File: config.mk
export PLATFORM = ihp-sg13g2
export DESIGN_NAME = serial_byte_loader
export DESIGN_NICKNAME = d
export VERILOG_FILES = /design/src/rtl/serial_byte_loader_pkg.sv /design/src/rtl/serial_byte_loader_shift.sv /design/src/rtl/serial_byte_loader.sv
export SDC_FILE = /design/constraint.sdc
export NUM_CORES = 1
export LEC_CHECK = 0
export ABC_AREA = 1
export BUFFER_PORTS_ARGS = -buffer_cell sg13g2_buf_2
export CORE_MARGIN = 20
export CORE_UTILIZATION = 25
export CTS_BUF_LIST = sg13g2_buf_16
export DETAILED_ROUTE_END_ITERATION = 16
export GPL_TIMING_DRIVEN = 0
export PLACE_DENSITY = 0.44
export SETUP_SLACK_MARGIN = 0.1
export SLEW_MARGIN = 20
export SYNTH_ARGS = -nofsm -noshare
export SYNTH_HDL_FRONTEND = slang
export SYNTH_HIERARCHICAL = 1
export SYNTH_SLANG_ARGS = --single-unit
File: constraint.sdc
create_clock -name CP -period 1.8 [get_ports CP]
set_input_delay 0.18 -clock CP [delete_from_list [all_inputs] [get_ports CP]]
set_output_delay 0.18 -clock CP [all_outputs]
set_load 0.01 [all_outputs]
File: src/rtl/serial_byte_loader_pkg.sv
// Shared types and helpers for the serial byte loader.
// Latency: n/a (declarations only).
// Backpressure: n/a.
package common;

    typedef enum logic {
        LD_IDLE  = 1'b0,
        LD_SHIFT = 1'b1
    } loader_state_t;

    // Ceiling log2. Returns 0 for v <= 1. Used to size counters from parameters.
    function automatic int clog2(input int v);
        int r;
        r = 0;
        for (int x = v - 1; x > 0; x = x >> 1) begin
            r = r + 1;
        end
        return r;
    endfunction

endpackage

File: src/rtl/serial_byte_loader_shift.sv
// Shift register plus bit counter; flags the edge that captures the last bit of a word.
// Latency: word is presented combinationally on the completion edge (includes current SER).
// Backpressure: none; every SHIFT_EN edge is accepted, ABORT wins over SHIFT_EN.
//
// Ports: CP clock, MR async active-high reset, SER serial bit, SHIFT_EN capture enable,
//        ABORT drop partial word; sh registered shift contents, word assembled word
//        including this edge's SER, count bits held so far, done completion this edge.
module serial_byte_loader_shift
    import common::*;
#(
    parameter int WIDTH     = 8,
    parameter bit MSB_FIRST = 1'b1,
    parameter int CW        = clog2(WIDTH + 1)
) (
    input  logic             CP,
    input  logic             MR,
    input  logic             SER,
    input  logic             SHIFT_EN,
    input  logic             ABORT,
    output logic [WIDTH-1:0] sh,
    output logic [WIDTH-1:0] word,
    output logic [CW-1:0]    count,
    output logic             done
);

    logic last_bit;

    always_comb begin
        word = sh;
        if (MSB_FIRST) begin
            word = {sh[WIDTH-2:0], SER};
        end else begin
            word = {SER, sh[WIDTH-1:1]};
        end
    end

    assign last_bit = (count == CW'(WIDTH - 1));
    assign done     = SHIFT_EN && !ABORT && last_bit;

    // On ABORT the shift contents are left alone: the next word shifts in WIDTH
    // fresh bits, which fully displaces whatever was there.
    always_ff @(posedge CP or posedge MR) begin
        if (MR) begin
            sh    <= '0;
            count <= '0;
        end else if (ABORT) begin
            count <= '0;
        end else if (SHIFT_EN) begin
            sh    <= word;
            count <= last_bit ? '0 : count + CW'(1);
        end
    end

endmodule

File: src/rtl/serial_byte_loader.sv
// Serial-in/parallel-out loader with a level STB / ACK handshake and sticky overrun flag.
// Latency: Q/STB valid right after the edge capturing bit WIDTH; no extra stage.
// Backpressure: a word completing while STB=1 and ACK=0 is dropped and sets OVR.
//
// Ports: CP clock, MR async active-high reset, SER/SHIFT_EN serial input, ABORT drop
//        partial word, ACK consume Q; Q last word, STB word valid, BUSY partial word
//        in progress, OVR sticky overrun.
module serial_byte_loader
    import common::*;
#(
    parameter int WIDTH     = 8,
    parameter bit MSB_FIRST = 1'b1
) (
    input  logic             CP,
    input  logic             MR,
    input  logic             SER,
    input  logic             SHIFT_EN,
    input  logic             ABORT,
    input  logic             ACK,
    output logic [WIDTH-1:0] Q,
    output logic             STB,
    output logic             BUSY,
    output logic             OVR
);

    localparam int CW = clog2(WIDTH + 1);

    loader_state_t    state;
    loader_state_t    state_nxt;
    logic [WIDTH-1:0] sh;
    logic [WIDTH-1:0] word;
    logic [CW-1:0]    count;
    logic             done;
    logic             unused_dbg;

    serial_byte_loader_shift #(
        .WIDTH     (WIDTH),
        .MSB_FIRST (MSB_FIRST),
        .CW        (CW)
    ) u_shift (
        .CP       (CP),
        .MR       (MR),
        .SER      (SER),
        .SHIFT_EN (SHIFT_EN),
        .ABORT    (ABORT),
        .sh       (sh),
        .word     (word),
        .count    (count),
        .done     (done)
    );

    // Raw shift contents and count are observation-only at this level.
    assign unused_dbg = ^{sh, count};

    always_ff @(posedge CP or posedge MR) begin
        if (MR) begin
            state <= LD_IDLE;
        end else begin
            state <= state_nxt;
        end
    end

    always_comb begin
        state_nxt = state;
        if (ABORT) begin
            state_nxt = LD_IDLE;
        end else if (SHIFT_EN) begin
            case (state)
                LD_IDLE:  state_nxt = LD_SHIFT;
                LD_SHIFT: state_nxt = done ? LD_IDLE : LD_SHIFT;
                default:  state_nxt = LD_IDLE;
            endcase
        end
    end

    assign BUSY = (state == LD_SHIFT);

    // ACK on the completion edge frees the slot for the new word in the same cycle.
    always_ff @(posedge CP or posedge MR) begin
        if (MR) begin
            Q   <= '0;
            STB <= 1'b0;
            OVR <= 1'b0;
        end else if (done) begin
            if (!STB || ACK) begin
                Q   <= word;
                STB <= 1'b1;
            end else begin
                OVR <= 1'b1;
            end
        end else if (ACK) begin
            STB <= 1'b0;
        end
    end

`ifdef FORMAL
    logic f_past;

    always_ff @(posedge CP or posedge MR) begin
        if (MR) begin
            f_past <= 1'b0;
        end else begin
            f_past <= 1'b1;
        end
    end

    always_comb begin
        if (MR) begin
            assert (Q == '0 && !STB && !BUSY && !OVR);
        end
    end

    a_stb_hold: assert property (@(posedge CP) disable iff (MR)
        (f_past && $past(STB) && !$past(ACK)) |-> STB);

    a_q_stable: assert property (@(posedge CP) disable iff (MR)
        (f_past && $past(STB) && !$past(ACK)) |-> (Q == $past(Q)));

    a_count_rng: assert property (@(posedge CP) disable iff (MR)
        count < CW'(WIDTH));
`endif

endmodule

==> impl_metrics.tcl, run 1 <==
set metrics [dict create \
    grt_first_pass_wirelength_um 4766 \
    die-area_mm2 0.01550 \
    cts_buffer_depth 2 \
    final_nets 140 \
    numPortBuffers 16 \
    reg2reg_depth 7 \
    wl_per_cell_um 21.73 \
    syn_area_mm2 0.001785 \
    rrSetupSlack_ns 0.74 \
    dr.pass1.iters 3 \
    syn2layout_area_growth_pct 23.07 \
    worstReg2RegStart "u_shift/count[1]$_DFFE_PP0P_" \
    synth_fp_nets 113 \
    critPathCapture "BUSY$_DFFE_PP0P_" \
    finalSetupTns_ns 0 \
    die_height_um 124.5 \
    antennaDiodeCount 0 \
    ctsResizeCount 0 \
    worst_path_largest_cell_delay_ns 0.17 \
    drv_fanout 0 \
    critPathKind "reg -> reg" \
    cts_setup_buffers 0 \
    fin_crit_sh_pct 58.90 \
    worst_ep_arrival_time_ns 1.08 \
    grt_max_degree 9 \
    syn_avg_cell_area_um2 16.69 \
    critical_path_depth 7 \
    cts_root_buf "buf_16" \
    overflow 0 \
    antenna_found_initial 0 \
    remaining_drc_errors 0 \
    fmaxAchievable_mhz 943.2 \
    drv_cap 0 \
    std_cell_rows 21 \
    slew_viol_final 0 \
    vias 671 \
    min_path_type "in -> reg" \
    utilization_pct 32.95 \
    rsz0062_at_grt "no" \
    numCtsBuffers 5 \
    drt-total-wl_um 2912 \
    die_w_um 124.5 \
    critPathBufInv 2 \
    clkLatencyLatePin_ns 0.13 \
    fin_worst_skew_ns 0.0007507 \
    p_leak_nw 289.2 \
    first_iter_violations 42 \
    io_pins 17 \
    r2r-end "BUSY$_DFFE_PP0P_" \
    tightest_slew_ns 0.2392 \
    first_global_vias 719 \
    crit_start "u_shift/count[1]$_DFFE_PP0P_" \
    hold_buffers 0 \
    min_period_ns 1.060 \
    vias_per_cell 5.007 \
    worst_slack_ns 0.7398 \
    grt_util_all_layers_pct 2.843 \
    worstPathRequired_ns 1.82 \
    num_tap_cells 0 \
    worstPathCellList "nand2_1 > nor2b_1 > and2_1 > buf_8 > buf_1 > nand3_1 > and2_1" \
    startpoint_type "flip-flop" \
    start_util_pct 26.78 \
    cp_top_family "simple AND/OR/NAND/NOR gates" \
    crit_fanout 8 \
    gp_congestion 0.4686 \
    place_ws_ns 0.5939 \
    synthCells 107 \
    hold-worst-slack_ns 0.2211 \
    end_kind "flip-flop" \
    status "finished clean" \
    path_clk_slew_ns 0.02 \
    cp_slowest_cell "dfrbpq_1" \
    ys_warn_count 4 \
    drive_gt1_share_pct 22.39 \
    coreArea_mm2 0.006668 \
    peakVddDrop_v 0.001760 \
    dp_hpwl_um 2277 \
    relSlewSlack_pct 90.46 \
    htreeDepth 2 \
    fillerInstances 455 \
    clock-sinks 22 \
    finalSetupViolCount 0 \
    power_density_mw_per_mm2 608.3 \
    final_antenna_net_count 0 \
    crit_top_cell "and2_1" \
    cts_tree "built" \
    total_power_mw 1.336 \
    finalHoldViolations 0 \
]
==> worst register-to-register path: cells and delay by family, from the launching register on <==
family | cells | stage delay (ns)
buffers and inverters | 2 | 0.24
flip-flops | 1 | 0.17
AND/OR/NAND/NOR | 5 | 0.52
==> layout by cell type (no fill, tap or decap) <==
| cell | instances |
|---|---|
| nand2_1 | 29 |
| dfrbpq_1 | 22 |
| buf_2 | 16 |
| inv_1 | 12 |
| buf_1 | 12 |
| nand3_1 | 10 |
| o21ai_1 | 9 |
| buf_16 | 5 |
| nor2_1 | 4 |
| nand2_2 | 3 |
| buf_8 | 2 |
| and2_1 | 2 |
| inv_4 | 2 |
| nor2b_1 | 2 |
| mux2_1 | 1 |
| inv_2 | 1 |
| nor2_2 | 1 |
| a21oi_1 | 1 |
==> layer usage <==
layer   wire length (µm)  up-vias  track usage [%]
Metal5                 0        -                0
Metal3              1218        0            4.325
Metal2              1693      274            7.435
Metal4                 0        0                0
Metal1                 -      397                -
==> stage by stage <==
step | area (µm²) | std cells
global route | 2197 | 134
CTS | 2197 | 134
floorplan | 1785 | 107
finish | 2197 | 134
global placement | 1931 | 123
detailed placement | 1960 | 127
==> area by class of cell <==
type	count	area (µm²)	share of cell area, %
buffer	10	105.2	4.789
clock buffer	5	226.8	10.32
clock inverter	2	10.89	0.4955
inverter	13	83.46	3.799
multi-input combinational	62	518.9	23.62
sequential	22	1078	49.05
timing repair buffer	20	174.2	7.927
==> how the worst min path moves through the flow <==
stage	slack (ns)	cells past startpoint	from	to
after floorplan	0.26	1	u_shift/count[3]$_DFFE_PP0P_	u_shift/count[3]$_DFFE_PP0P_
after global placement	0.27	1	u_shift/count[3]$_DFFE_PP0P_	u_shift/count[3]$_DFFE_PP0P_
after detailed placement	0.27	1	u_shift/count[3]$_DFFE_PP0P_	u_shift/count[3]$_DFFE_PP0P_
after CTS	0.22	3	SER	u_shift/sh[0]$_DFFE_PP0P_
after global routing	0.23	3	SER	u_shift/sh[0]$_DFFE_PP0P_
final	0.22	3	SER	u_shift/sh[0]$_DFFE_PP0P_
==> power by group <==
group,switching [mW],internal [mW]
Clock,0.153,0.407
Combinational,0.0325,0.0272
Sequential,0.0114,0.705
Total,0.197,1.14
==> registers in the layout, summed over array words and instances (netlist names) <==
name / count
BUSY: 1
OVR: 1
Q: 8
STB: 1
u_shift/count: 4
u_shift/sh: 7
Power figures use the tool's default switching activity.
==> run 2: changes to the inputs <==
==> constraint.sdc (replaced) <==
create_clock -name CP -period 1 [get_ports CP]
set_input_delay 0.1 -clock CP [delete_from_list [all_inputs] [get_ports CP]]
set_output_delay 0.1 -clock CP [all_outputs]
set_load 0.01 [all_outputs]
==> run 2 against run 1 <==
Against the previous run: power is 80% higher; critical path type unchanged; critical path depth unchanged; routed wire length grew 0.96%; largest cell class unchanged; cell count grew 3.0%; non-clock buffer count grew 4; via count grew 1.9%; maximum frequency grew 21%; sequential cell count stayed put.
==> impl_metrics.tcl, run 2 (synthesis results as in run 1) <==
set metrics [dict create \
    path_clk_slew_ns 0.02 \
    start_util_pct 26.78 \
    min_period_ns 0.8752 \
    wl_metal2_um 1736 \
    coreArea_mm2 0.006668 \
    grt_util_all_layers_pct 2.862 \
    crit_fanout 8 \
    gp_congestion 0.4686 \
    overflow 0 \
    first_global_vias 721 \
    slew_viol_final 0 \
    final_cell_mix "nand2_1, dfrbpq_1, buf_2, buf_1, inv_1" \
    die_height_um 124.5 \
    antenna_found_initial 0 \
    worst_ep_arrival_time_ns 0.89 \
    hold-worst-slack_ns 0.1415 \
    fmaxAchievable_mhz 1143 \
    remaining_drc_errors 0 \
    io_pins 17 \
    peakVddDrop_v 0.002971 \
    worst_slack_ns 0.1248 \
    final_nets 144 \
    dr_wl_metal4_um 13 \
    placed_cells 127 \
    top_register "Q" \
    std_cell_rows 21 \
    syn2layout_area_growth_pct 27.34 \
    tightest_slew_ns 0.2399 \
    drt-total-wl_um 2940 \
    critPathKind "reg -> reg" \
    antennaDiodeCount 0 \
    utilization_pct 34.10 \
    htreeDepth 2 \
    grt_first_pass_wirelength_um 4809 \
    drive_gt1_share_pct 29.71 \
    startpoint_type "flip-flop" \
    worstPathRequired_ns 1.02 \
    power.internal_mw 2.054 \
    finalHoldViolations 0 \
    p_leak_nw 287.8 \
    vias_per_cell 4.957 \
    postLayoutCellArea_mm2 0.002273 \
    dr_wl_metal3_um 1190 \
    first_iter_violations 47 \
    largest_reg_flops 8 \
    power_density_mw_per_mm2 1058 \
    num_tap_cells 0 \
    grt_max_degree 9 \
    p_switching_uw 351.2 \
    final_antenna_net_count 0 \
    pwr-share-clk_pct 41.7 \
    rsz0062_at_grt "yes" \
    instances_no_fill 138 \
    finalSetupViolCount 0 \
    min_path_type "in -> reg" \
    fin_crit_sh_pct 87.52 \
    reg_top3 "Q (8), u_shift/sh (7), u_shift/count (4)" \
    drv_fanout 0 \
    hold_buffers 0 \
    die_w_um 124.5 \
    placed_area_mm2 0.001960 \
    clkLatencyLatePin_ns 0.13 \
    final_common_cell "nand2_1" \
    wl_per_cell_um 21.30 \
    place_ws_ns -0.1261 \
    numPortBuffers 16 \
    vias 684 \
    combPwrFrac_pct 4.5 \
    cts_tree "built" \
    numCtsBuffers 5 \
    pwr-share-seq_pct 53.7 \
    end_kind "flip-flop" \
    dp_hpwl_um 2277 \
    die-area_mm2 0.01550 \
    cts_buffer_depth 2 \
    cts_root_buf "buf_16" \
    dr.pass1.iters 4 \
    netSwitchingFraction_pct 14.60 \
    fin_worst_skew_ns 0.0006174 \
    drv_cap 0 \
    clock-sinks 22 \
    relSlewSlack_pct 90.43 \
    status "finished clean" \
]
[run 2: cell count changes in the layout (fill, tap and decap cells not counted)]
cell / previous run / this run
nor2b_1: 2 / 1
nand2_2: 3 / 9
buf_1: 12 / 15
dfrbpq_1: 22 / 20
dfrbpq_2: 0 / 2
buf_8: 2 / 3
nand2_1: 29 / 23
nor2b_2: 0 / 1
and2_2: 0 / 1
and2_1: 2 / 1
[run 2: path summary, 6_finish.rpt]
path                                               from                      endpoint  slack [ns]  depth (start not counted)
max                        u_shift/count[0]$_DFFE_PP0P_              Q[3]$_DFFE_PP0P_        0.12                          7
min                                                 SER     u_shift/sh[0]$_DFFE_PP0P_        0.14                          3
max reg2reg                u_shift/count[0]$_DFFE_PP0P_              Q[3]$_DFFE_PP0P_        0.12                          7
min reg2reg                u_shift/count[3]$_DFFE_PP0P_  u_shift/count[3]$_DFFE_PP0P_        0.27                          1
max in group asynchronous                            MR              Q[1]$_DFFE_PP0P_        0.41                          3
min in group asynchronous                            MR     u_shift/sh[4]$_DFFE_PP0P_        0.27                          2
[run 2: power by group through the flow]
stage | Clock (mW) | Combinational, mW | Sequential (mW)
after floorplan | 0 | 0.0771 | 1.29
after global placement | 0 | 0.105 | 1.30
after detailed placement | 0 | 0.109 | 1.30
after CTS | 1.02 | 0.110 | 1.29
after global routing | 1.06 | 0.124 | 1.30
final | 1.00 | 0.109 | 1.29
[run 2: per-stage QoR]
stage	power, mW	setup TNS (ns)
floorplan	1.370	0
global placement	1.403	0
detailed placement	1.408	-0.8421
CTS	2.427	0
global route	2.483	0
finish	2.405	0
[run 2: routing by layer]
layer / track usage [%] / vias up / share of wire (%)
Metal5: 0 / - / 0
Metal4: 0 / 0 / 0.44
Metal3: 4.348 / 4 / 40
Metal2: 7.495 / 276 / 59
Metal1: - / 404 / -
[run 2: critical path: stages (launching register included)]
cell and delay [ns]:
dfrbpq_2 0.18, nand2_2 0.07, nor2b_2 0.06, and2_2 0.12, buf_1 0.08, nand2_2 0.14, nand2_1 0.07, nand2_1 0.04
[run 2: final cells by class]
class / count / area [µm²]
clock inverters: 2 / 10.89
multi-input cells: 62 / 546.1
plain buffers: 10 / 105.2
repair buffers: 24 / 219.5
inverters: 13 / 83.46
clock buffers: 5 / 226.8
flip-flops and latches: 22 / 1081
fillers: 444 / 4394
[run 2: repair_timing]
action,in CTS,in global routing
endpoints found under the setup margin,9,10
pin swaps,1,3
setup buffers,1,3
resized for setup,5,8
gates cloned,0,0
